This design was run with modified .lib files in place of the original ASAP7 PDK's. Gate delays, capacitances and power were changed (see the excerpt below), so these are not the results of the original ASAP7. The PDK's .lef, .gds and wire RC files are unchanged.

`src/rtl/mau_load_swc.sv`:
```
// mau_load_swc: load engine of the memory-access unit.
// Accepts one load request from the execute stage, computes the effective
// address, performs a single AHB-Lite read, then aligns and extends the
// returned lane and writes it to the register file.
// Ports:
//   hclk, hrst               clock, asynchronous active-high reset
//   exu_load_*               load request (level valid, held until consumed)
//   haddr/htrans/hsize/hwrite AHB-Lite address phase (read only)
//   hrdata/hready/hresp      AHB-Lite data phase response
//   reg_waddr/wen/wdata      register file write port (wen is a 1-cycle pulse)
//   mau_load_busy/done/err   status; err is sticky until the next accept
//   mau_load_err_addr        effective address of the last faulting load
module mau_load_swc #(
  parameter int unsigned ADDR_W = 32,
  parameter int unsigned DATA_W = 32
) (
  input  logic              hclk,
  input  logic              hrst,
  input  logic              exu_load_en,
  input  logic [4:0]        exu_load_rd,
  input  logic [ADDR_W-1:0] exu_load_base_addr,
  input  logic [ADDR_W-1:0] exu_load_offset,
  input  logic              exu_load_sext,
  input  logic [1:0]        exu_load_size,
  output logic [ADDR_W-1:0] haddr,
  output logic [1:0]        htrans,
  output logic [2:0]        hsize,
  output logic              hwrite,
  input  logic [DATA_W-1:0] hrdata,
  input  logic              hready,
  input  logic              hresp,
  output logic [4:0]        reg_waddr,
  output logic              reg_wen,
  output logic [DATA_W-1:0] reg_wdata,
  output logic              mau_load_busy,
  output logic              mau_load_done,
  output logic              mau_load_err,
  output logic [ADDR_W-1:0] mau_load_err_addr
);

  localparam logic [1:0] HTRANS_IDLE   = 2'b00;
  localparam logic [1:0] HTRANS_NONSEQ = 2'b10;

  typedef enum logic [1:0] {
    S_IDLE = 2'd0,
    S_ADDR = 2'd1,
    S_DATA = 2'd2,
    S_WB   = 2'd3
  } state_t;

  state_t r_state;
  state_t w_state_nxt;

  logic              r_consumed;
  logic              r_sext;
  logic [1:0]        r_size;
  logic [ADDR_W-1:0] r_haddr;
  logic [1:0]        r_htrans;
  logic [2:0]        r_hsize;
  logic [4:0]        r_reg_waddr;
  logic              r_reg_wen;
  logic [DATA_W-1:0] r_reg_wdata;
  logic              r_busy;
  logic              r_done;
  logic              r_err;
  logic [ADDR_W-1:0] r_err_addr;

  logic              w_accept;
  logic [ADDR_W-1:0] w_ea;
  logic [1:0]        w_size_m1;
  logic              w_chk_err;
  logic              w_bus_done;
  logic [7:0]        w_byte;
  logic [15:0]       w_half;
  logic [DATA_W-1:0] w_lane;

  logic [ADDR_W-1:0] w_haddr_nxt;
  logic [1:0]        w_htrans_nxt;
  logic [2:0]        w_hsize_nxt;
  logic [4:0]        w_reg_waddr_nxt;
  logic              w_reg_wen_nxt;
  logic [DATA_W-1:0] w_reg_wdata_nxt;
  logic              w_busy_nxt;
  logic              w_done_nxt;
  logic              w_err_nxt;
  logic [ADDR_W-1:0] w_err_addr_nxt;

  // Request decode; the consumed flag keeps a held request from re-issuing.
  assign w_accept   = (r_state == S_IDLE) && exu_load_en && !r_consumed;
  assign w_ea       = exu_load_base_addr + exu_load_offset;
  assign w_size_m1  = exu_load_size - 2'd1;
  assign w_chk_err  = (exu_load_size == 2'd0) ||
                      ((exu_load_size == 2'd2) && w_ea[0]) ||
                      ((exu_load_size == 2'd3) && (w_ea[1:0] != 2'b00));
  assign w_bus_done = (r_state == S_DATA) && hready;

  // Lane select uses the low address bits still held on haddr.
  assign w_byte = 8'(hrdata >> {r_haddr[1:0], 3'b000});
  assign w_half = 16'(hrdata >> {r_haddr[1], 4'b0000});

  always_comb begin
    w_lane = hrdata;
    case (r_size)
      2'd1:    w_lane = {{(DATA_W-8){r_sext & w_byte[7]}}, w_byte};
      2'd2:    w_lane = {{(DATA_W-16){r_sext & w_half[15]}}, w_half};
      default: w_lane = hrdata;
    endcase
  end

  // State register.
  always_ff @(posedge hclk or posedge hrst) begin
    if (hrst) r_state <= S_IDLE;
    else      r_state <= w_state_nxt;
  end

  // Next-state logic.
  always_comb begin
    w_state_nxt = r_state;
    case (r_state)
      S_IDLE: if (w_accept) w_state_nxt = w_chk_err ? S_WB : S_ADDR;
      S_ADDR: if (hready)   w_state_nxt = S_DATA;
      S_DATA: if (hready)   w_state_nxt = S_WB;
      S_WB:                 w_state_nxt = S_IDLE;
      default:              w_state_nxt = S_IDLE;
    endcase
  end

  // Output logic: next values of the registered outputs.
  always_comb begin
    w_haddr_nxt     = r_haddr;
    w_htrans_nxt    = HTRANS_IDLE;
    w_hsize_nxt     = r_hsize;
    w_reg_waddr_nxt = r_reg_waddr;
    w_reg_wen_nxt   = 1'b0;
    w_reg_wdata_nxt = r_reg_wdata;
    w_busy_nxt      = (w_state_nxt != S_IDLE);
    w_done_nxt      = (w_state_nxt == S_WB);
    w_err_nxt       = r_err;
    w_err_addr_nxt  = r_err_addr;

    if (w_accept) begin
      w_reg_waddr_nxt = exu_load_rd;
      w_err_nxt       = w_chk_err;
      if (w_chk_err) begin
        w_err_addr_nxt = w_ea;
      end else begin
        w_haddr_nxt = w_ea;
        w_hsize_nxt = {1'b0, w_size_m1};
      end
    end

    if (w_state_nxt == S_ADDR) w_htrans_nxt = HTRANS_NONSEQ;

    if (w_bus_done) begin
      if (hresp) begin
        w_err_nxt      = 1'b1;
        w_err_addr_nxt = r_haddr;
      end else begin
        w_reg_wdata_nxt = w_lane;
        w_reg_wen_nxt   = (r_reg_waddr != 5'd0);
      end
    end
  end

  // Output and request-capture registers.
  always_ff @(posedge hclk or posedge hrst) begin
    if (hrst) begin
      r_consumed  <= 1'b0;
      r_sext      <= 1'b0;
      r_size      <= 2'd0;
      r_haddr     <= '0;
      r_htrans    <= HTRANS_IDLE;
      r_hsize     <= 3'd0;
      r_reg_waddr <= 5'd0;
      r_reg_wen   <= 1'b0;
      r_reg_wdata <= '0;
      r_busy      <= 1'b0;
      r_done      <= 1'b0;
      r_err       <= 1'b0;
      r_err_addr  <= '0;
    end else begin
      if (w_accept) begin
        r_consumed <= 1'b1;
        r_sext     <= exu_load_sext;
        r_size     <= exu_load_size;
      end else if (!exu_load_en) begin
        r_consumed <= 1'b0;
      end
      r_haddr     <= w_haddr_nxt;
      r_htrans    <= w_htrans_nxt;
      r_hsize     <= w_hsize_nxt;
      r_reg_waddr <= w_reg_waddr_nxt;
      r_reg_wen   <= w_reg_wen_nxt;
      r_reg_wdata <= w_reg_wdata_nxt;
      r_busy      <= w_busy_nxt;
      r_done      <= w_done_nxt;
      r_err       <= w_err_nxt;
      r_err_addr  <= w_err_addr_nxt;
    end
  end

  assign haddr             = r_haddr;
  assign htrans            = r_htrans;
  assign hsize             = r_hsize;
  assign hwrite            = 1'b0;
  assign reg_waddr         = r_reg_waddr;
  assign reg_wen           = r_reg_wen;
  assign reg_wdata         = r_reg_wdata;
  assign mau_load_busy     = r_busy;
  assign mau_load_done     = r_done;
  assign mau_load_err      = r_err;
  assign mau_load_err_addr = r_err_addr;

endmodule

```
`config.mk`:
```
export PLATFORM = asap7
export DESIGN_NAME = mau_load_swc
export DESIGN_NICKNAME = d
export VERILOG_FILES = /design/src/rtl/mau_load_swc.sv
export SDC_FILE = /design/constraint.sdc
export NUM_CORES = 1
export LEC_CHECK = 0
export BUFFER_PORTS_ARGS = -buffer_cell BUFx2_ASAP7_75t_R
export CAP_MARGIN = 25
export CORE_MARGIN = 1
export CORE_UTILIZATION = 55
export CORNER = TC
export DETAILED_ROUTE_END_ITERATION = 8
export PLACE_DENSITY = 0.88
export SYNTH_ARGS = -nofsm -noshare
export SYNTH_HDL_FRONTEND = slang
export SYNTH_SLANG_ARGS = --single-unit
export TC_NLDM_LIB_FILES = /design/modified/asap7sc7p5t_AO_RVT_TT_nldm_211120.lib /design/modified/asap7sc7p5t_INVBUF_RVT_TT_nldm_220122.lib /design/modified/asap7sc7p5t_OA_RVT_TT_nldm_211120.lib /design/modified/asap7sc7p5t_SIMPLE_RVT_TT_nldm_211120.lib /design/modified/asap7sc7p5t_SEQ_RVT_TT_nldm_220123.lib
```
`constraint.sdc`:
```
# times in ps, capacitances in fF
create_clock -name hclk -period 410 [get_ports hclk]
set_input_delay 41 -clock hclk [delete_from_list [all_inputs] [get_ports hclk]]
set_output_delay 41 -clock hclk [all_outputs]
set_load 1 [all_outputs]
```
`asap7_excerpts/config.mk`:
```
# Some lines of asap7/config.mk
# The design's config.mk overrides what is set with ?=.
export DONT_USE_CELLS          = *x1p*_ASAP7* *xp*_ASAP7*
export DONT_USE_CELLS          += SDF* ICG*
export IO_PLACER_H             ?= M4
export IO_PLACER_V             ?= M5
export MIN_ROUTING_LAYER       ?= M2
export MIN_CLK_ROUTING_LAYER   ?= M4
export MAX_ROUTING_LAYER       ?= M7
```
`asap7_excerpts/tech.lef`:
```
# Some lines of asap7/lef/asap7_tech_1x_201209.lef
LAYER M2
  TYPE ROUTING ;
  DIRECTION HORIZONTAL ;
  WIDTH 0.018 ;
  PITCH 0.045 0.036 ;
END M2
LAYER M3
  TYPE ROUTING ;
  DIRECTION VERTICAL ;
  PITCH 0.036 ;
  WIDTH 0.018 ;
END M3
LAYER M4
  TYPE ROUTING ;
  DIRECTION HORIZONTAL ;
  PITCH 0.048 ;
  WIDTH 0.024 ;
END M4
LAYER M5
  TYPE ROUTING ;
  DIRECTION VERTICAL ;
  PITCH 0.048 ;
  WIDTH 0.024 ;
END M5
LAYER M6
  TYPE ROUTING ;
  DIRECTION HORIZONTAL ;
  PITCH 0.064 ;
  WIDTH 0.032 ;
END M6
LAYER M7
  TYPE ROUTING ;
  DIRECTION VERTICAL ;
  PITCH 0.064 ;
  WIDTH 0.032 ;
  TYPE ROUTING ;
  DIRECTION VERTICAL ;
END M7
# Some lines of asap7/lef/asap7sc7p5t_28_R_1x_220121a.lef
SITE asap7sc7p5t
  CLASS CORE ;
  SIZE 0.054 BY 0.270 ;
END asap7sc7p5t
```
`asap7_excerpts/setRC.tcl`:
```
# Some lines of asap7/setRC.tcl
# Resistance in kohm and capacitance in fF, per um of wire. Final timing uses extracted values instead.
set_layer_rc -layer M2 -resistance 4.62311E-02 -capacitance 1.84542E-01
set_layer_rc -layer M3 -resistance 3.63251E-02 -capacitance 1.53955E-01
set_layer_rc -layer M4 -resistance 2.03083E-02 -capacitance 1.89434E-01
set_layer_rc -layer M5 -resistance 1.93005E-02 -capacitance 1.71593E-01
set_layer_rc -layer M6 -resistance 1.18619E-02 -capacitance 1.76146E-01
set_layer_rc -layer M7 -resistance 1.25311E-02 -capacitance 1.47030E-01
set_wire_rc -signal -resistance 3.23151E-02 -capacitance 1.73323E-01
set_wire_rc -clock -resistance 5.13971E-02 -capacitance 1.44549E-01
```
`asap7_excerpts/modified/cells.lib`:
```
/* modified .lib (not the original values) */
/* Excerpt of the modified library that the flow read. Cells: for some kinds of gate, the type with
   the most total area after synthesis of the first run. It also covers part of the worst setup path
   after layout of the first run. Delay tables are given for some arcs of that path, cut to the rows
   and columns near its slews and loads. Where several tables fit an arc's edges, the slowest sets
   its delay; tables that set no delay on this path are left out. The other tables are samples, cut
   to their first index points. All files have the units and conditions of the first. Everything
   else is left out. */
/* /design/modified/asap7sc7p5t_AO_RVT_TT_nldm_211120.lib (modified) */
library (asap7sc7p5t_AO_RVT_TT_nldm_211120) {
  delay_model : table_lookup;
  capacitive_load_unit (1,ff);
  leakage_power_unit : "1pW";
  time_unit : "1ps";
  voltage_unit : "1V";
  input_threshold_pct_fall : 50;
  input_threshold_pct_rise : 50;
  nom_voltage : 0.7;
  output_threshold_pct_fall : 50;
  output_threshold_pct_rise : 50;
  slew_lower_threshold_pct_fall : 10;
  slew_lower_threshold_pct_rise : 10;
  slew_upper_threshold_pct_fall : 90;
  slew_upper_threshold_pct_rise : 90;
  lu_table_template (delay_template_7x7_x1) {
    variable_1 : input_net_transition;
    variable_2 : total_output_net_capacitance;
  }
  power_lut_template (power_template_7x7_x1) {
    variable_1 : input_transition_time;
    variable_2 : total_output_net_capacitance;
  }
  cell (AO21x1_ASAP7_75t_R) {
    area : 0.08748;
    leakage_power () {
      value : 90.9998;
    }
    pin (Y) {
      direction : output;
      function : "(A1 * A2) + (B)";
      timing () {
        related_pin : "B";
        timing_sense : positive_unate;
        timing_type : combinational;
        when : "(!A1 * A2)";
        cell_fall (delay_template_7x7_x1) {
          index_1 ("5, 10, 20, 40");
          index_2 ("0.72, 1.44, 2.88");
          values ( \
            "18.3128, 20.9979, 25.6326", \
            "19.4114, 22.0967, 26.7286", \
            "21.6633, 24.3308, 28.9703", \
            "25.4687, 28.2261, 32.941" \
          );
        }
      }
      internal_power () {
        related_pin : "B";
        when : "(!A1 * !A2)";
        rise_power (power_template_7x7_x1) {
          index_1 ("5, 10, 20");
          index_2 ("0.72, 1.44, 2.88");
          values ( \
            "0.0929862, 0.0967159, 0.0997694", \
            "0.089159, 0.092678, 0.0958438", \
            "0.0854091, 0.0883749, 0.0923698" \
          );
        }
      }
    }
    pin (A1) {
      direction : input;
      capacitance : 0.750634;
    }
    pin (A2) {
      direction : input;
      capacitance : 0.769527;
    }
    pin (B) {
      direction : input;
      capacitance : 0.770495;
    }
  }
}
/* /design/modified/asap7sc7p5t_INVBUF_RVT_TT_nldm_220122.lib (modified) */
library (asap7sc7p5t_INVBUF_RVT_TT_nldm_211120) {
  lu_table_template (delay_template_7x7_x1) {
    variable_1 : input_net_transition;
    variable_2 : total_output_net_capacitance;
  }
  cell (BUFx2_ASAP7_75t_R) {
    area : 0.0729;
    leakage_power () {
      value : 83.2199;
    }
    pin (Y) {
      direction : output;
      function : "A";
    }
    pin (A) {
      direction : input;
      capacitance : 0.528936;
    }
  }
  cell (BUFx3_ASAP7_75t_R) {
    area : 0.08748;
    pin (Y) {
      direction : output;
      function : "A";
      timing () {
        related_pin : "A";
        timing_sense : positive_unate;
        timing_type : combinational;
        cell_rise (delay_template_7x7_x1) {
          index_1 ("10, 20");
          index_2 ("11.52, 23.04");
          values ( \
            "27.1817, 40.3926", \
            "29.8946, 43.1103" \
          );
        }
      }
    }
    pin (A) {
      direction : input;
      capacitance : 0.623294;
    }
  }
  cell (INVx1_ASAP7_75t_R) {
    area : 0.04374;
    leakage_power () {
      value : 29.1605;
    }
    pin (Y) {
      direction : output;
      function : "!A";
      timing () {
        related_pin : "A";
        timing_sense : negative_unate;
        timing_type : combinational;
        cell_rise (delay_template_7x7_x1) {
          index_1 ("10, 20, 40");
          index_2 ("1.44, 2.88");
          values ( \
            "8.47961, 12.6384", \
            "11.1461, 15.4502", \
            "15.11, 20.6124" \
          );
        }
      }
    }
    pin (A) {
      direction : input;
      capacitance : 0.613729;
    }
  }
}
/* /design/modified/asap7sc7p5t_OA_RVT_TT_nldm_211120.lib (modified) */
library (asap7sc7p5t_OA_RVT_TT_nldm_211120) {
  lu_table_template (delay_template_7x7_x1) {
    variable_1 : input_net_transition;
    variable_2 : total_output_net_capacitance;
  }
  cell (OA21x2_ASAP7_75t_R) {
    area : 0.10206;
    leakage_power () {
      value : 158.262;
    }
    pin (Y) {
      direction : output;
      function : "(A1 * B) + (A2 * B)";
      timing () {
        related_pin : "A1";
        timing_sense : positive_unate;
        timing_type : combinational;
        cell_rise (delay_template_7x7_x1) {
          index_1 ("5, 10, 20");
          index_2 ("1.44, 2.88");
          values ( \
            "22.7177, 26.6897", \
            "24.3557, 28.3251", \
            "27.921, 31.8301" \
          );
        }
      }
    }
    pin (A1) {
      direction : input;
      capacitance : 0.615699;
    }
    pin (A2) {
      direction : input;
      capacitance : 0.649229;
    }
    pin (B) {
      direction : input;
      capacitance : 0.635646;
    }
  }
}
/* /design/modified/asap7sc7p5t_SIMPLE_RVT_TT_nldm_211120.lib (modified) */
library (asap7sc7p5t_SIMPLE_RVT_TT_nldm_211120) {
  lu_table_template (delay_template_7x7_x1) {
    variable_1 : input_net_transition;
    variable_2 : total_output_net_capacitance;
  }
  power_lut_template (power_template_7x7_x1) {
    variable_1 : input_transition_time;
    variable_2 : total_output_net_capacitance;
  }
  cell (AND2x2_ASAP7_75t_R) {
    area : 0.08748;
    leakage_power () {
      value : 113.837;
    }
    pin (Y) {
      direction : output;
      function : "(A * B)";
    }
    pin (A) {
      direction : input;
      capacitance : 0.541325;
    }
    pin (B) {
      direction : input;
      capacitance : 0.589481;
    }
  }
  cell (AND3x1_ASAP7_75t_R) {
    area : 0.08748;
    pin (Y) {
      direction : output;
      function : "(A * B * C)";
      timing () {
        related_pin : "A";
        timing_sense : positive_unate;
        timing_type : combinational;
        cell_rise (delay_template_7x7_x1) {
          index_1 ("20, 40, 80");
          index_2 ("0.72, 1.44, 2.88");
          values ( \
            "21.3734, 24.4235, 29.7184", \
            "25.3692, 28.5108, 33.8729", \
            "30.7721, 33.9201, 39.3261" \
          );
        }
      }
    }
    pin (A) {
      direction : input;
      capacitance : 0.660526;
    }
    pin (B) {
      direction : input;
      capacitance : 0.619377;
    }
    pin (C) {
      direction : input;
      capacitance : 0.618565;
    }
  }
  cell (MAJx2_ASAP7_75t_R) {
    area : 0.13122;
    leakage_power () {
      value : 125.85;
    }
    pin (Y) {
      direction : output;
      function : "(A * B) + (A * C) + (B * C)";
      timing () {
        related_pin : "A";
        timing_sense : positive_unate;
        timing_type : combinational;
        cell_rise (delay_template_7x7_x1) {
          index_1 ("5, 10");
          index_2 ("1.44, 2.88, 5.76");
          values ( \
            "17.4452, 20.5408, 25.7969", \
            "18.6327, 21.7222, 26.978" \
          );
        }
      }
    }
    pin (A) {
      direction : input;
      capacitance : 0.687261;
    }
    pin (B) {
      direction : input;
      capacitance : 1.29687;
    }
    pin (C) {
      direction : input;
      capacitance : 1.10286;
    }
  }
  cell (NAND2x1_ASAP7_75t_R) {
    area : 0.08748;
    leakage_power () {
      value : 72.9884;
    }
    pin (Y) {
      direction : output;
      function : "(!A) + (!B)";
      timing () {
        related_pin : "A";
        timing_sense : negative_unate;
        timing_type : combinational;
        cell_rise (delay_template_7x7_x1) {
          index_1 ("5, 10");
          index_2 ("0.72, 1.44, 2.88");
          values ( \
            "6.64134, 8.53843, 12.2386", \
            "7.7392, 9.69856, 13.3864" \
          );
        }
      }
    }
    pin (A) {
      direction : input;
      capacitance : 1.0694;
    }
    pin (B) {
      direction : input;
      capacitance : 1.06956;
    }
  }
  cell (NOR2x1_ASAP7_75t_R) {
    area : 0.08748;
    leakage_power () {
      value : 53.3408;
    }
    pin (Y) {
      direction : output;
      function : "(!A * !B)";
      timing () {
        related_pin : "B";
        timing_sense : negative_unate;
        timing_type : combinational;
        cell_fall (delay_template_7x7_x1) {
          index_1 ("80, 160");
          index_2 ("0.72, 1.44, 2.88");
          values ( \
            "16.5545, 21.2876, 28.7856", \
            "22.1197, 28.5781, 38.7792" \
          );
        }
      }
    }
    pin (A) {
      direction : input;
      capacitance : 1.06144;
    }
    pin (B) {
      direction : input;
      capacitance : 1.07821;
    }
  }
  cell (OR2x2_ASAP7_75t_R) {
    area : 0.08748;
    leakage_power () {
      value : 79.5986;
    }
    pin (Y) {
      direction : output;
      function : "(A) + (B)";
      timing () {
        related_pin : "A";
        timing_sense : positive_unate;
        timing_type : combinational;
        cell_rise (delay_template_7x7_x1) {
          index_1 ("5, 10, 20");
          index_2 ("1.44, 2.88, 5.76");
          values ( \
            "13.8307, 16.3526, 20.864", \
            "15.1494, 17.6833, 22.1967", \
            "17.6666, 20.1677, 24.6794" \
          );
        }
      }
    }
    pin (A) {
      direction : input;
      capacitance : 0.699269;
    }
    pin (B) {
      direction : input;
      capacitance : 0.718654;
    }
  }
  cell (TIEHIx1_ASAP7_75t_R) {
    area : 0.04374;
    leakage_power () {
      value : 0.815455;
    }
    pin (H) {
      direction : output;
      function : "1";
    }
  }
  cell (XOR2x2_ASAP7_75t_R) {
    area : 0.16038;
    leakage_power () {
      value : 136.398;
    }
    pin (Y) {
      direction : output;
      function : "(A * !B) + (!A * B)";
      timing () {
        related_pin : "A";
        timing_sense : positive_unate;
        timing_type : combinational;
        when : "!B";
        cell_rise (delay_template_7x7_x1) {
          index_1 ("5, 10, 20");
          index_2 ("1.44, 2.88, 5.76");
          values ( \
            "13.8864, 16.2415, 20.2777", \
            "14.6136, 16.967, 21.0032", \
            "15.962, 18.3044, 22.3265" \
          );
        }
      }
      internal_power () {
        related_pin : "B";
        when : "!A";
        rise_power (power_template_7x7_x1) {
          index_1 ("5, 10, 20");
          index_2 ("1.44, 2.88");
          values ( \
            "0.182214, 0.187913", \
            "0.179636, 0.185649", \
            "0.177071, 0.182425" \
          );
        }
      }
    }
    pin (A) {
      direction : input;
      capacitance : 1.04055;
    }
    pin (B) {
      direction : input;
      capacitance : 1.0984;
    }
  }
}
/* /design/modified/asap7sc7p5t_SEQ_RVT_TT_nldm_220123.lib (modified) */
library (asap7sc7p5t_SEQ_RVT_TT_nldm_220123) {
  lu_table_template (delay_template_7x7) {
    variable_1 : input_net_transition;
    variable_2 : total_output_net_capacitance;
  }
  power_lut_template (passive_power_template_7x1) {
    variable_1 : input_transition_time;
  }
  cell (DFFASRHQNx1_ASAP7_75t_R) {
    area : 0.37908;
    leakage_power () {
      value : 199.103;
    }
    pin (QN) {
      direction : output;
      function : "IQN";
      timing () {
        related_pin : "CLK";
        timing_sense : non_unate;
        timing_type : rising_edge;
        cell_fall (delay_template_7x7) {
          index_1 ("10, 20");
          index_2 ("1.44, 2.88, 5.76");
          values ( \
            "50.8792, 58.6036, 70.0183", \
            "53.7344, 61.4603, 72.877" \
          );
        }
      }
    }
    pin (CLK) {
      direction : input;
      capacitance : 0.624914;
      internal_power () {
        when : "(!D * !RESETN * !SETN * !QN)";
        rise_power (passive_power_template_7x1) {
          index_1 ("5, 10, 20");
          values ( \
            "0.213611, 0.211286, 0.207382" \
          );
        }
      }
    }
    pin (D) {
      direction : input;
      capacitance : 0.758267;
    }
    pin (RESETN) {
      direction : input;
      capacitance : 0.998717;
    }
    pin (SETN) {
      direction : input;
      capacitance : 1.45726;
    }
    ff (IQN,IQNN) {
      clear : "!SETN";
      clocked_on : "CLK";
      next_state : "!D";
      preset : "!RESETN";
    }
  }
}
```
The following results are with the modified .lib, not the original.
After elaboration in Yosys (flattened, before gate mapping)
Index checks and enable logic that the tools add are counted.

Add/subtract/negate cells: 2. Equality and inequality tests: 10. Shift-type cells: 2. Mux-type cells: 18. Bitwise logic cells: 4. Reduce and logical (&&, ||, !) cells: 15.

Operators by type and width (number): $mux 32 (4); $pmux 32 s2 (1); $add 32x32->32 (1); $shr 32x5->16 (1); $shr 32x5->8 (1); $eq 2x2->1 const B (6); $mux 2 (5); $pmux 2 s4 (1); $mux 1 (7); $eq 2x1->1 const B (3); $logic_and 1x1->1 (5); $reduce_bool 5->1 (1); $logic_not 2->1 (2); $reduce_and 2->1 (2); $reduce_bool 2->1 (2); $and 1x1->1 (2); $logic_or 1x1->1 (2); $ne 2x1->1 const B (1); $not 1->1 (2); $sub 2x1->2 const B (1); $logic_not 1->1 (1).

Register bits: 115. Input port bits: 109. Logic and storage cells: 65.

Logic depth before layout (Yosys ltp)
Gate-level depths: netlist of the first run.

Depth in word-level cells: 9. Depth in mapped cells: 11. Mapped depth without buffers: 11.

Worst setup path after synthesis of the first run
No wires, ideal clock.

Path kind: input -> register. From: input exu_load_base_addr[0]. To: register r_err_addr[29] (netlist: mau_load_err_addr[29]). Setup time: 20.2 ps. Data arrival time: 307.3 ps. Data required time: 389.8 ps. Path slack: 82.4 ps. Cell stages on the path: 9. Path through: AND2x2 FAx1 OA211x2 AO21x1 NOR2x1 NOR2x1 BUFx2 AO32x1 AOI21x1.

Cells in the longest elaborated chain, start to end: 8. Elaborated cells on any way between the ends: 10. Classes of those cells: add/sub: 1; mux: 4; reduce/logical: 5.

Ends and longest elaborated chain: from (decl) (RTL line 21) `input logic [ADDR_W-1:0] exu_load_base_addr,`; $add 32x32->32 (*) (RTL line 90) `assign w_ea = exu_load_base_addr + exu_load_offset;`; $reduce_bool 2->1 or $logic_and 1x1->1 (tied branches) (RTL line 94, 93); $logic_and 1x1->1 or $logic_or 1x1->1 (tied branches) (RTL line 94, 92); $logic_or 1x1->1 (RTL line 93) `((exu_load_size == 2'd2) && w_ea[0]) ||`; $mux 32 (*) (RTL line 144) `if (w_chk_err) begin`; $mux 32 (*) (RTL line 141) `if (w_accept) begin`; $mux 32 (RTL line 155) `if (hresp) begin`; $mux 32 (*) (RTL line 154) `if (w_bus_done) begin`; named net w_err_addr_nxt[29] (RTL line 86) `logic [ADDR_W-1:0] w_err_addr_nxt;`; to (signal assigned) (RTL line 198) `r_err_addr <= w_err_addr_nxt;`; to (decl) (RTL line 66) `logic [ADDR_W-1:0] r_err_addr;`.

Mark *: on every way through the listed nets, which the timed path passes. The rest lies on a longest branch. A chain may end at the register's enable or synchronous reset.

Worst setup path after layout of the first run
From: register r_state[1]. To: register r_err_addr[9] (netlist: mau_load_err_addr[9]).

Cells in the longest elaborated chain, start to end: 6. Elaborated cells on any way between the ends: 8. Classes of those cells: eq/ne: 1; mux: 3; reduce/logical: 4.

Ends and longest elaborated chain: from (decl) (RTL line 51) `state_t r_state;`; from (signal assigned) (RTL line 113) `else r_state <= w_state_nxt;`; $logic_not 2->1 (RTL line 89) `assign w_accept = (r_state == S_IDLE) && exu_load_en && !r_consumed;`; $logic_and 1x1->1 (2 in series) (RTL line 89); $mux 32 (RTL line 141); $mux 32 (RTL line 155); $mux 32 (*) (RTL line 154); named net w_err_addr_nxt[9] (RTL line 86).

Marked as above.

Cells and area after synthesis of the first run, for the excerpt's cell types
Instances and area: DFFASRHQNx1 (number 114, area of all instances 43.215 um^2); AO21x1 (number 113, area of all instances 9.885 um^2); XOR2x2 (number 50, area of all instances 8.019 um^2); OA21x2 (number 70, area of all instances 7.144 um^2); AND2x2 (number 67, area of all instances 5.861 um^2); INVx1 (number 128, area of all instances 5.599 um^2); MAJx2 (number 31, area of all instances 4.068 um^2); BUFx2 (number 44, area of all instances 3.208 um^2); AND3x1 (number 31, area of all instances 2.712 um^2); NAND2x1 (number 27, area of all instances 2.362 um^2); OR2x2 (number 14, area of all instances 1.225 um^2); NOR2x1 (number 8, area of all instances 0.700 um^2); BUFx3 (number 1, area of all instances 0.087 um^2); TIEHIx1 (number 1, area of all instances 0.044 um^2); other types (20) (number 135, area of all instances 18.312 um^2); total (number 834, area of all instances 112.441 um^2).

Cell delays on the worst setup path of the routed design of the first run
Loads are pin plus wire capacitance. Wire resistance can move a delay away from a plain table lookup.

Path kind: register -> register. Clock arrival at the launching flip-flop: 69.6 ps.

Arcs: DFFASRHQNx1 (arc CLK to QN, edges rise to fall, wire delay to the input 0.0 ps, input slew 13.6 ps, load 2.57 fF, cell delay 57.9 ps, arrival at the output 127.5 ps); INVx1 (arc A to Y, edges fall to rise, wire delay to the input 0.2 ps, input slew 31.0 ps, load 2.37 fF, cell delay 16.5 ps, arrival at the output 144.1 ps); AND3x1 (arc A to Y, edges rise to rise, wire delay to the input 0.2 ps, input slew 20.7 ps, load 0.86 fF, cell delay 22.1 ps, arrival at the output 166.4 ps); BUFx3 (arc A to Y, edges rise to rise, wire delay to the input 0.1 ps, input slew 11.7 ps, load 16.74 fF, cell delay 31.3 ps, arrival at the output 197.8 ps); AND2x2 (arc B to Y, edges rise to rise, wire delay to the input 3.6 ps, input slew 50.5 ps, load 25.89 fF, cell delay 65.3 ps, arrival at the output 266.7 ps); NOR2x1 (arc B to Y, edges rise to fall, wire delay to the input 0.9 ps, input slew 102.9 ps, load 1.34 fF, cell delay 22.6 ps, arrival at the output 290.2 ps); BUFx3 (arc A to Y, edges fall to fall, wire delay to the input 0.1 ps, input slew 24.6 ps, load 19.73 fF, cell delay 35.5 ps, arrival at the output 325.8 ps); AO32x1 (arc B1 to Y, edges fall to fall, wire delay to the input 5.9 ps, input slew 49.9 ps, load 1.15 fF, cell delay 38.3 ps, arrival at the output 370.0 ps); AO21x1 (arc B to Y, edges fall to fall, wire delay to the input 0.1 ps, input slew 13.5 ps, load 1.11 fF, cell delay 21.6 ps, arrival at the output 391.7 ps).

Data arrival time: 391.9 ps. Data required time: 473.4 ps. Path slack: 81.5 ps.

The following results are with the modified .lib, not the original.
==> impl_metrics.json, run 1 <==
{
  "n_antenna_cell": 0,
  "routedWlPerCell_um": 2.118,
  "postCtsSetupRepairBufs": 0,
  "outcome": "complete, no violations",
  "worstPathCellList": "INVx1 > AND3x1 > BUFx3 > AND2x2 > NOR2x1 > BUFx3 > AO32x1 > AO21x1",
  "core_sq_um": 200.2,
  "ys_ff_latch": 114,
  "dp_hpwl_mm": 2.085,
  "place_inst": 1238,
  "drt-initial-drc-count": 278,
  "drv_cap": 0,
  "fill_cells": 984,
  "yosys_warnings": 1,
  "area_growth_pct": 27.96,
  "htree_levels": 4,
  "grt_pass1_vias": 8719,
  "avgSynthCellArea_sq_um": 0.1348,
  "relSlewSlack": 0.3390,
  "synth.most_common_cell": "INVx1",
  "start_util": 0.5618,
  "min_from": "exu_load_size[1]",
  "die_area_sq_um": 265.6,
  "min_period_ps": 328.5,
  "yosysSeqAreaShare": 0.3843,
  "synth.top_cell.area_share": 0.3843,
  "synth_top_flop_cell": "DFFASRHQNx1",
  "final_util": 0.7188,
  "r2r-start": "r_state[1]$_DFF_PP0_",
  "cp_data_required_time_ps": 473,
  "root_buffer": "BUFx4",
  "ant_nets": 0,
  "cts_made_buffers": 17,
  "leakagePower_nw": 69.44,
  "drive_above_1_share": 0.4549,
  "worst_setup_path_end_kind": "flip-flop",
  "final_cell_count_no_fill": 1289,
  "yosys-top-cells-area": "DFFASRHQNx1 38%, AO21x1 8.8%, XOR2x2 7.1%, OA21x2 6.4%, AND2x2 5.2%",
  "synth_top_area_cell": "DFFASRHQNx1",
  "ys_types": 34,
  "register_area_sq_um": 43.22,
  "grt-ovfl-total": 0,
  "post-route-drc-count": 0,
  "setup_viol": 0,
  "cpPeakStageDelay_ps": 65,
  "port_buffers": 216,
  "crit_path_top_delay_cell": "AND2x2",
  "gp_congestion": 0.5750,
  "cts_tree": "done",
  "syn_area_sq_um": 112.4,
  "final_max_slew_viol_count": 0,
  "path_common_cell": "BUFx3",
  "path_max_fanout": 19,
  "synthArstFlopShare": 1.000,
  "viasPerCell": 7.178,
  "hp-class": "input port to flip-flop",
  "fp.dieH_um": 16.30,
  "grt_use_total": 0.1244,
  "cts.sinks": 114,
  "syn_inst": 834,
  "max-vdd-ir-drop_v": 0.004968,
  "total_power_mw": 1.991,
  "ctsResizeCount": 0,
  "netlist_top_cells_count": "128 x INVx1, 114 x DFFASRHQNx1, 113 x AO21x1",
  "clk_latency_ps": 70,
  "grt_pass1_wl_mm": 4.281,
  "cts_hold_buf": 19,
  "rsz0062_at_grt": "no",
  "multi_input_area_sq_um": 60.24,
  "drt_wl_total_mm": 2.730,
  "finalCritPeriodShare": 0.8012,
  "die_w_um": 16.30,
  "cp.arrival_ps": 392,
  "start_kind": "flip-flop",
  "clk_path_buf_depth": 2,
  "fmax_ghz": 3.044,
  "fin_tns_setup_ps": 0,
  "critical_path_class": "flip-flop to flip-flop",
  "clock_skew_ps": 5.286,
  "fin_hold_ws_ps": 4.483,
  "power_density_mw_per_mm2": 13840,
  "num_vias": 9252,
  "clk_pin_slew_worst_paths_ps": 14,
  "hold_viol": 0,
  "nNetsFinal": 1282,
  "ioPinCount": 220,
  "rows": 52,
  "worst_slew_pin_slew_ps": 211.5,
  "firstDrtPassIters": 4,
  "grt_start_max_net_pins": 80,
  "setup.worst_path.start": "r_state[1]$_DFF_PP0_"
}
## registers in the layout, indices dropped and copies added, names as in the netlist
signal	cells
haddr	32
mau_load_err_addr	32
reg_wdata	32
reg_waddr	5
hsize	2
r_size	2
r_state	2
htrans	1
mau_load_busy	1
mau_load_done	1
mau_load_err	1
r_consumed	1
r_sext	1
reg_wen	1
## worst max-delay path, delay by kind of cell (launching register included)
kind | cells | cell delay (ps)
simple gates | 3 | 110
buf+inv | 3 | 83
compound gates | 2 | 60
flops | 1 | 58
## layer usage
| layer | share of wire | wire, um | GRT usage |
|---|---|---|---|
| M3 | 0.50 | 1370 | 0.2644 |
| M6 | 0 | 0 | 0 |
| M2 | 0.31 | 844 | 0.2668 |
| M5 | 0.042 | 114 | 0.03338 |
| M4 | 0.15 | 399 | 0.04224 |
| M7 | 0 | 0 | 0 |
## final cells by class
type                       count  area share
sequential                   114      0.3004
clock inverter                10     0.01773
clock buffer                  22     0.03861
inverter                     128     0.03912
multi-input combinational    545      0.4187
tap                          104     0.02108
tie                          117     0.03557
timing repair buffer         249      0.1288
## metrics by stage
| step | setup WS, ps | instance area [sq um] |
|---|---|---|
| 6_report | 81.52 | 143.9 |
| 5_1_grt | 69.80 | 143.9 |
| 4_1_cts | 87.21 | 143.9 |
| 3_5_place_dp | 41.79 | 134.4 |
| 3_3_place_gp | 47.27 | 134.4 |
| 2_1_floorplan | 64.99 | 117.5 |
## cell usage in the layout (no fill, tap or decap), types with 2 or more instances in the layout
cell	n
AND2x2	67
AND3x1	31
AND4x1	9
AO211x2	2
AO21x1	113
AO221x1	26
AO31x2	3
AO32x1	19
AOI211x1	2
AOI21x1	5
AOI22x1	29
BUFx10	17
BUFx2	235
BUFx24	5
BUFx3	12
CKINVDCx5p33	5
DFFASRHQNx1	114
INVx1	127
INVx3	2
INVx5	2
MAJx2	31
NAND2x1	27
NOR2x1	8
OA211x2	8
OA21x2	70
OAI21x1	3
OR2x2	14
OR3x1	8
OR4x1	3
TIEHIx1	114
TIELOx1	3
XNOR2x2	11
XOR2x2	50
## kinds of logic after synthesis
kind of cell             count (synthesis)  share of synthesized area
XOR/XNOR                                62                    0.08856
flip-flops                             114                     0.3843
AO/OA/AOI/OAI                          282                     0.2753
adder cells (fa/ha/maj)                 32                    0.03799
buffers and inverters                  173                    0.07910
AND/OR/NAND/NOR                        169                     0.1339
other                                    2                  0.0007780
## where the power goes
group	switching (mW)	internal, mW
registers	0.0962	0.459
clock network	0.196	0.205
logic	0.580	0.455
total	0.872	1.12
## final timing paths
kind / slack (ps) / cells after the start / endpoint
max: 82 / 8 / mau_load_err_addr[9]$_DFF_PP0_
min reg2reg: 50 / 1 / reg_wdata[29]$_DFFE_PP0P_
min: 4 / 4 / r_size[1]$_DFFE_PP0P_
max reg2reg: 82 / 8 / mau_load_err_addr[9]$_DFF_PP0_
min in group asynchronous: 7 / 3 / mau_load_busy$_DFF_PP0_
max in group asynchronous: 272 / 4 / mau_load_err_addr[24]$_DFF_PP0_
Power figures use the tool's default switching activity.
==> inputs of run 2 (changes only) <==
--- a/config.mk
+++ b/config.mk
@@ -8,10 +8,10 @@
 export BUFFER_PORTS_ARGS = -buffer_cell BUFx2_ASAP7_75t_R
 export CAP_MARGIN = 25
 export CORE_MARGIN = 1
-export CORE_UTILIZATION = 55
+export CORE_UTILIZATION = 50
 export CORNER = TC
 export DETAILED_ROUTE_END_ITERATION = 8
-export PLACE_DENSITY = 0.88
+export PLACE_DENSITY = 0.84
 export SYNTH_ARGS = -nofsm -noshare
 export SYNTH_HDL_FRONTEND = slang
 export SYNTH_SLANG_ARGS = --single-unit
==> constraint.sdc (replaced) <==
# times in ps, capacitances in fF
create_clock -name hclk -period 285 [get_ports hclk]
set_input_delay 28.5 -clock hclk [delete_from_list [all_inputs] [get_ports hclk]]
set_output_delay 28.5 -clock hclk [all_outputs]
set_load 1 [all_outputs]
The following results are with the modified .lib, not the original.
==> impl_metrics.json, run 2 (synthesized netlist as in run 1, its figures left out) <==
{
  "outcome": "complete, no violations",
  "htree_levels": 4,
  "grt-ovfl-total": 0,
  "root_buffer": "BUFx4",
  "core_sq_um": 222.1,
  "cp.arrival_ps": 327,
  "final_max_slew_viol_count": 0,
  "register_area_sq_um": 43.22,
  "area_growth_pct": 37.29,
  "setup_viol": 0,
  "clk_path_buf_depth": 2,
  "firstDrtPassIters": 4,
  "worstPathCellList": "INVx1 > AOI21x1 > INVx1 > AOI22x1 > AO21x1 > AND2x2 > AOI22x1",
  "worst_slew_pin_slew_ps": 152.6,
  "layout_commonest_cell": "BUFx2",
  "cts_tree": "done",
  "clock_skew_ps": 6.978,
  "hold_viol": 0,
  "gp_congestion": 0.5795,
  "fin_tns_setup_ps": 0,
  "start_kind": "flip-flop",
  "fmax_ghz": 3.598,
  "start_util": 0.5062,
  "setup.worst_path.start": "haddr[1]$_DFFE_PP0P_",
  "cts_hold_buf": 54,
  "path_max_fanout": 16,
  "drive_above_1_share": 0.5065,
  "final_util": 0.6950,
  "port_buffers": 216,
  "rows": 55,
  "leakagePower_nw": 77.72,
  "finalCritPeriodShare": 0.9751,
  "post-route-drc-count": 0,
  "ctsResizeCount": 0,
  "final_cell_mix": "271 x BUFx2, 127 x INVx1, 114 x DFFASRHQNx1, 114 x TIEHIx1, 111 x AO21x1",
  "multi_input_area_sq_um": 60.33,
  "cts_made_buffers": 17,
  "ioPinCount": 220,
  "drt_wl_total_mm": 2.926,
  "critical_path_class": "flip-flop to flip-flop",
  "drv_cap": 0,
  "r2r-start": "haddr[1]$_DFFE_PP0P_",
  "die_w_um": 17.00,
  "hp-class": "input port to flip-flop",
  "routedWlPerCell_um": 2.068,
  "grt_use_total": 0.1217,
  "crit_family": "compound AO/OA/AOI/OAI gates",
  "clk_pin_slew_worst_paths_ps": 14,
  "fp.dieH_um": 17.00,
  "drt-initial-drc-count": 275,
  "rsz0062_at_grt": "no",
  "postCtsSetupRepairBufs": 0,
  "die_area_sq_um": 288.9,
  "grt_pass1_wl_mm": 4.528,
  "relSlewSlack": 0.5231,
  "worst_setup_path_end_kind": "flip-flop",
  "final_cell_count_no_fill": 1415,
  "num_vias": 9745,
  "grt_start_max_net_pins": 47,
  "dp_hpwl_mm": 2.231,
  "fill_cells": 1031,
  "place_inst": 1328,
  "crit_path_top_delay_cell": "DFFASRHQNx1",
  "viasPerCell": 6.887,
  "n_antenna_cell": 0,
  "cts.sinks": 114,
  "cpPeakStageDelay_ps": 66,
  "grt_pass1_vias": 9477,
  "cp_data_required_time_ps": 334,
  "power_density_mw_per_mm2": 18970,
  "min_from": "hrdata[9]",
  "ant_nets": 0,
  "cp_num_buf_inv": 2,
  "clk_latency_ps": 73,
  "nNetsFinal": 1402,
  "max-vdd-ir-drop_v": 0.008229,
  "min_period_ps": 277.9
}
-- run 2: worst min-delay path, cell delays in order --
cell,delay (ps)
BUFx2,15
AO221x1,23
OA21x2,18
-- run 2: worst paths after layout --
| kind | to | depth (start not counted) | slack, ps |
|---|---|---|---|
| max in group asynchronous | mau_load_err_addr[27]$_DFF_PP0_ | 5 | 171 |
| min reg2reg | reg_wdata[28]$_DFFE_PP0P_ | 1 | 51 |
| min | reg_wdata[9]$_DFFE_PP0P_ | 3 | 3 |
| max | reg_wdata[21]$_DFFE_PP0P_ | 7 | 7 |
| min in group asynchronous | mau_load_err_addr[0]$_DFF_PP0_ | 4 | 7 |
| max reg2reg | reg_wdata[21]$_DFFE_PP0P_ | 7 | 7 |
-- run 2: power by group --
part / switching (mW) / internal, mW / total [mW]
clock network: 0.281 / 0.296 / 0.577
logic: 0.862 / 0.691 / 1.55
registers: 0.139 / 0.661 / 0.799
-- run 2: layout make-up --
cell class / instances / area share
tie: 117 / 0.03315
timing repair buffer: 369 / 0.1888
tap: 110 / 0.02078
clock buffer: 22 / 0.03598
inverter: 128 / 0.03646
multi-input combinational: 545 / 0.3908
sequential: 114 / 0.2799
clock inverter: 10 / 0.01407
-- run 2: layer usage --
| layer | share of wire | GRT usage | routed length (um) |
|---|---|---|---|
| M3 | 0.50 | 0.2595 | 1473 |
| M5 | 0.042 | 0.03405 | 123 |
| M7 | 0 | 0 | 0 |
| M2 | 0.29 | 0.2562 | 863 |
| M6 | 0 | 0 | 0 |
| M4 | 0.16 | 0.04414 | 466 |
-- run 2: metrics by stage --
| step | area (sq um) | worst slack [ps] | hold WS [ps] | power [mW] |
|---|---|---|---|---|
| 6_report | 154.4 | 7.100 | 3.163 | 2.929 |
| 5_1_grt | 154.4 | 4.776 | -0.02483 | 3.021 |
| 4_1_cts | 154.3 | 15.77 | 0.4766 | 2.914 |
| 3_5_place_dp | 142.6 | -49.00 | 50.60 | 2.328 |
| 3_3_place_gp | 142.6 | -46.54 | 50.29 | 2.301 |
| 2_1_floorplan | 117.7 | -18.43 | 35.71 | 1.941 |
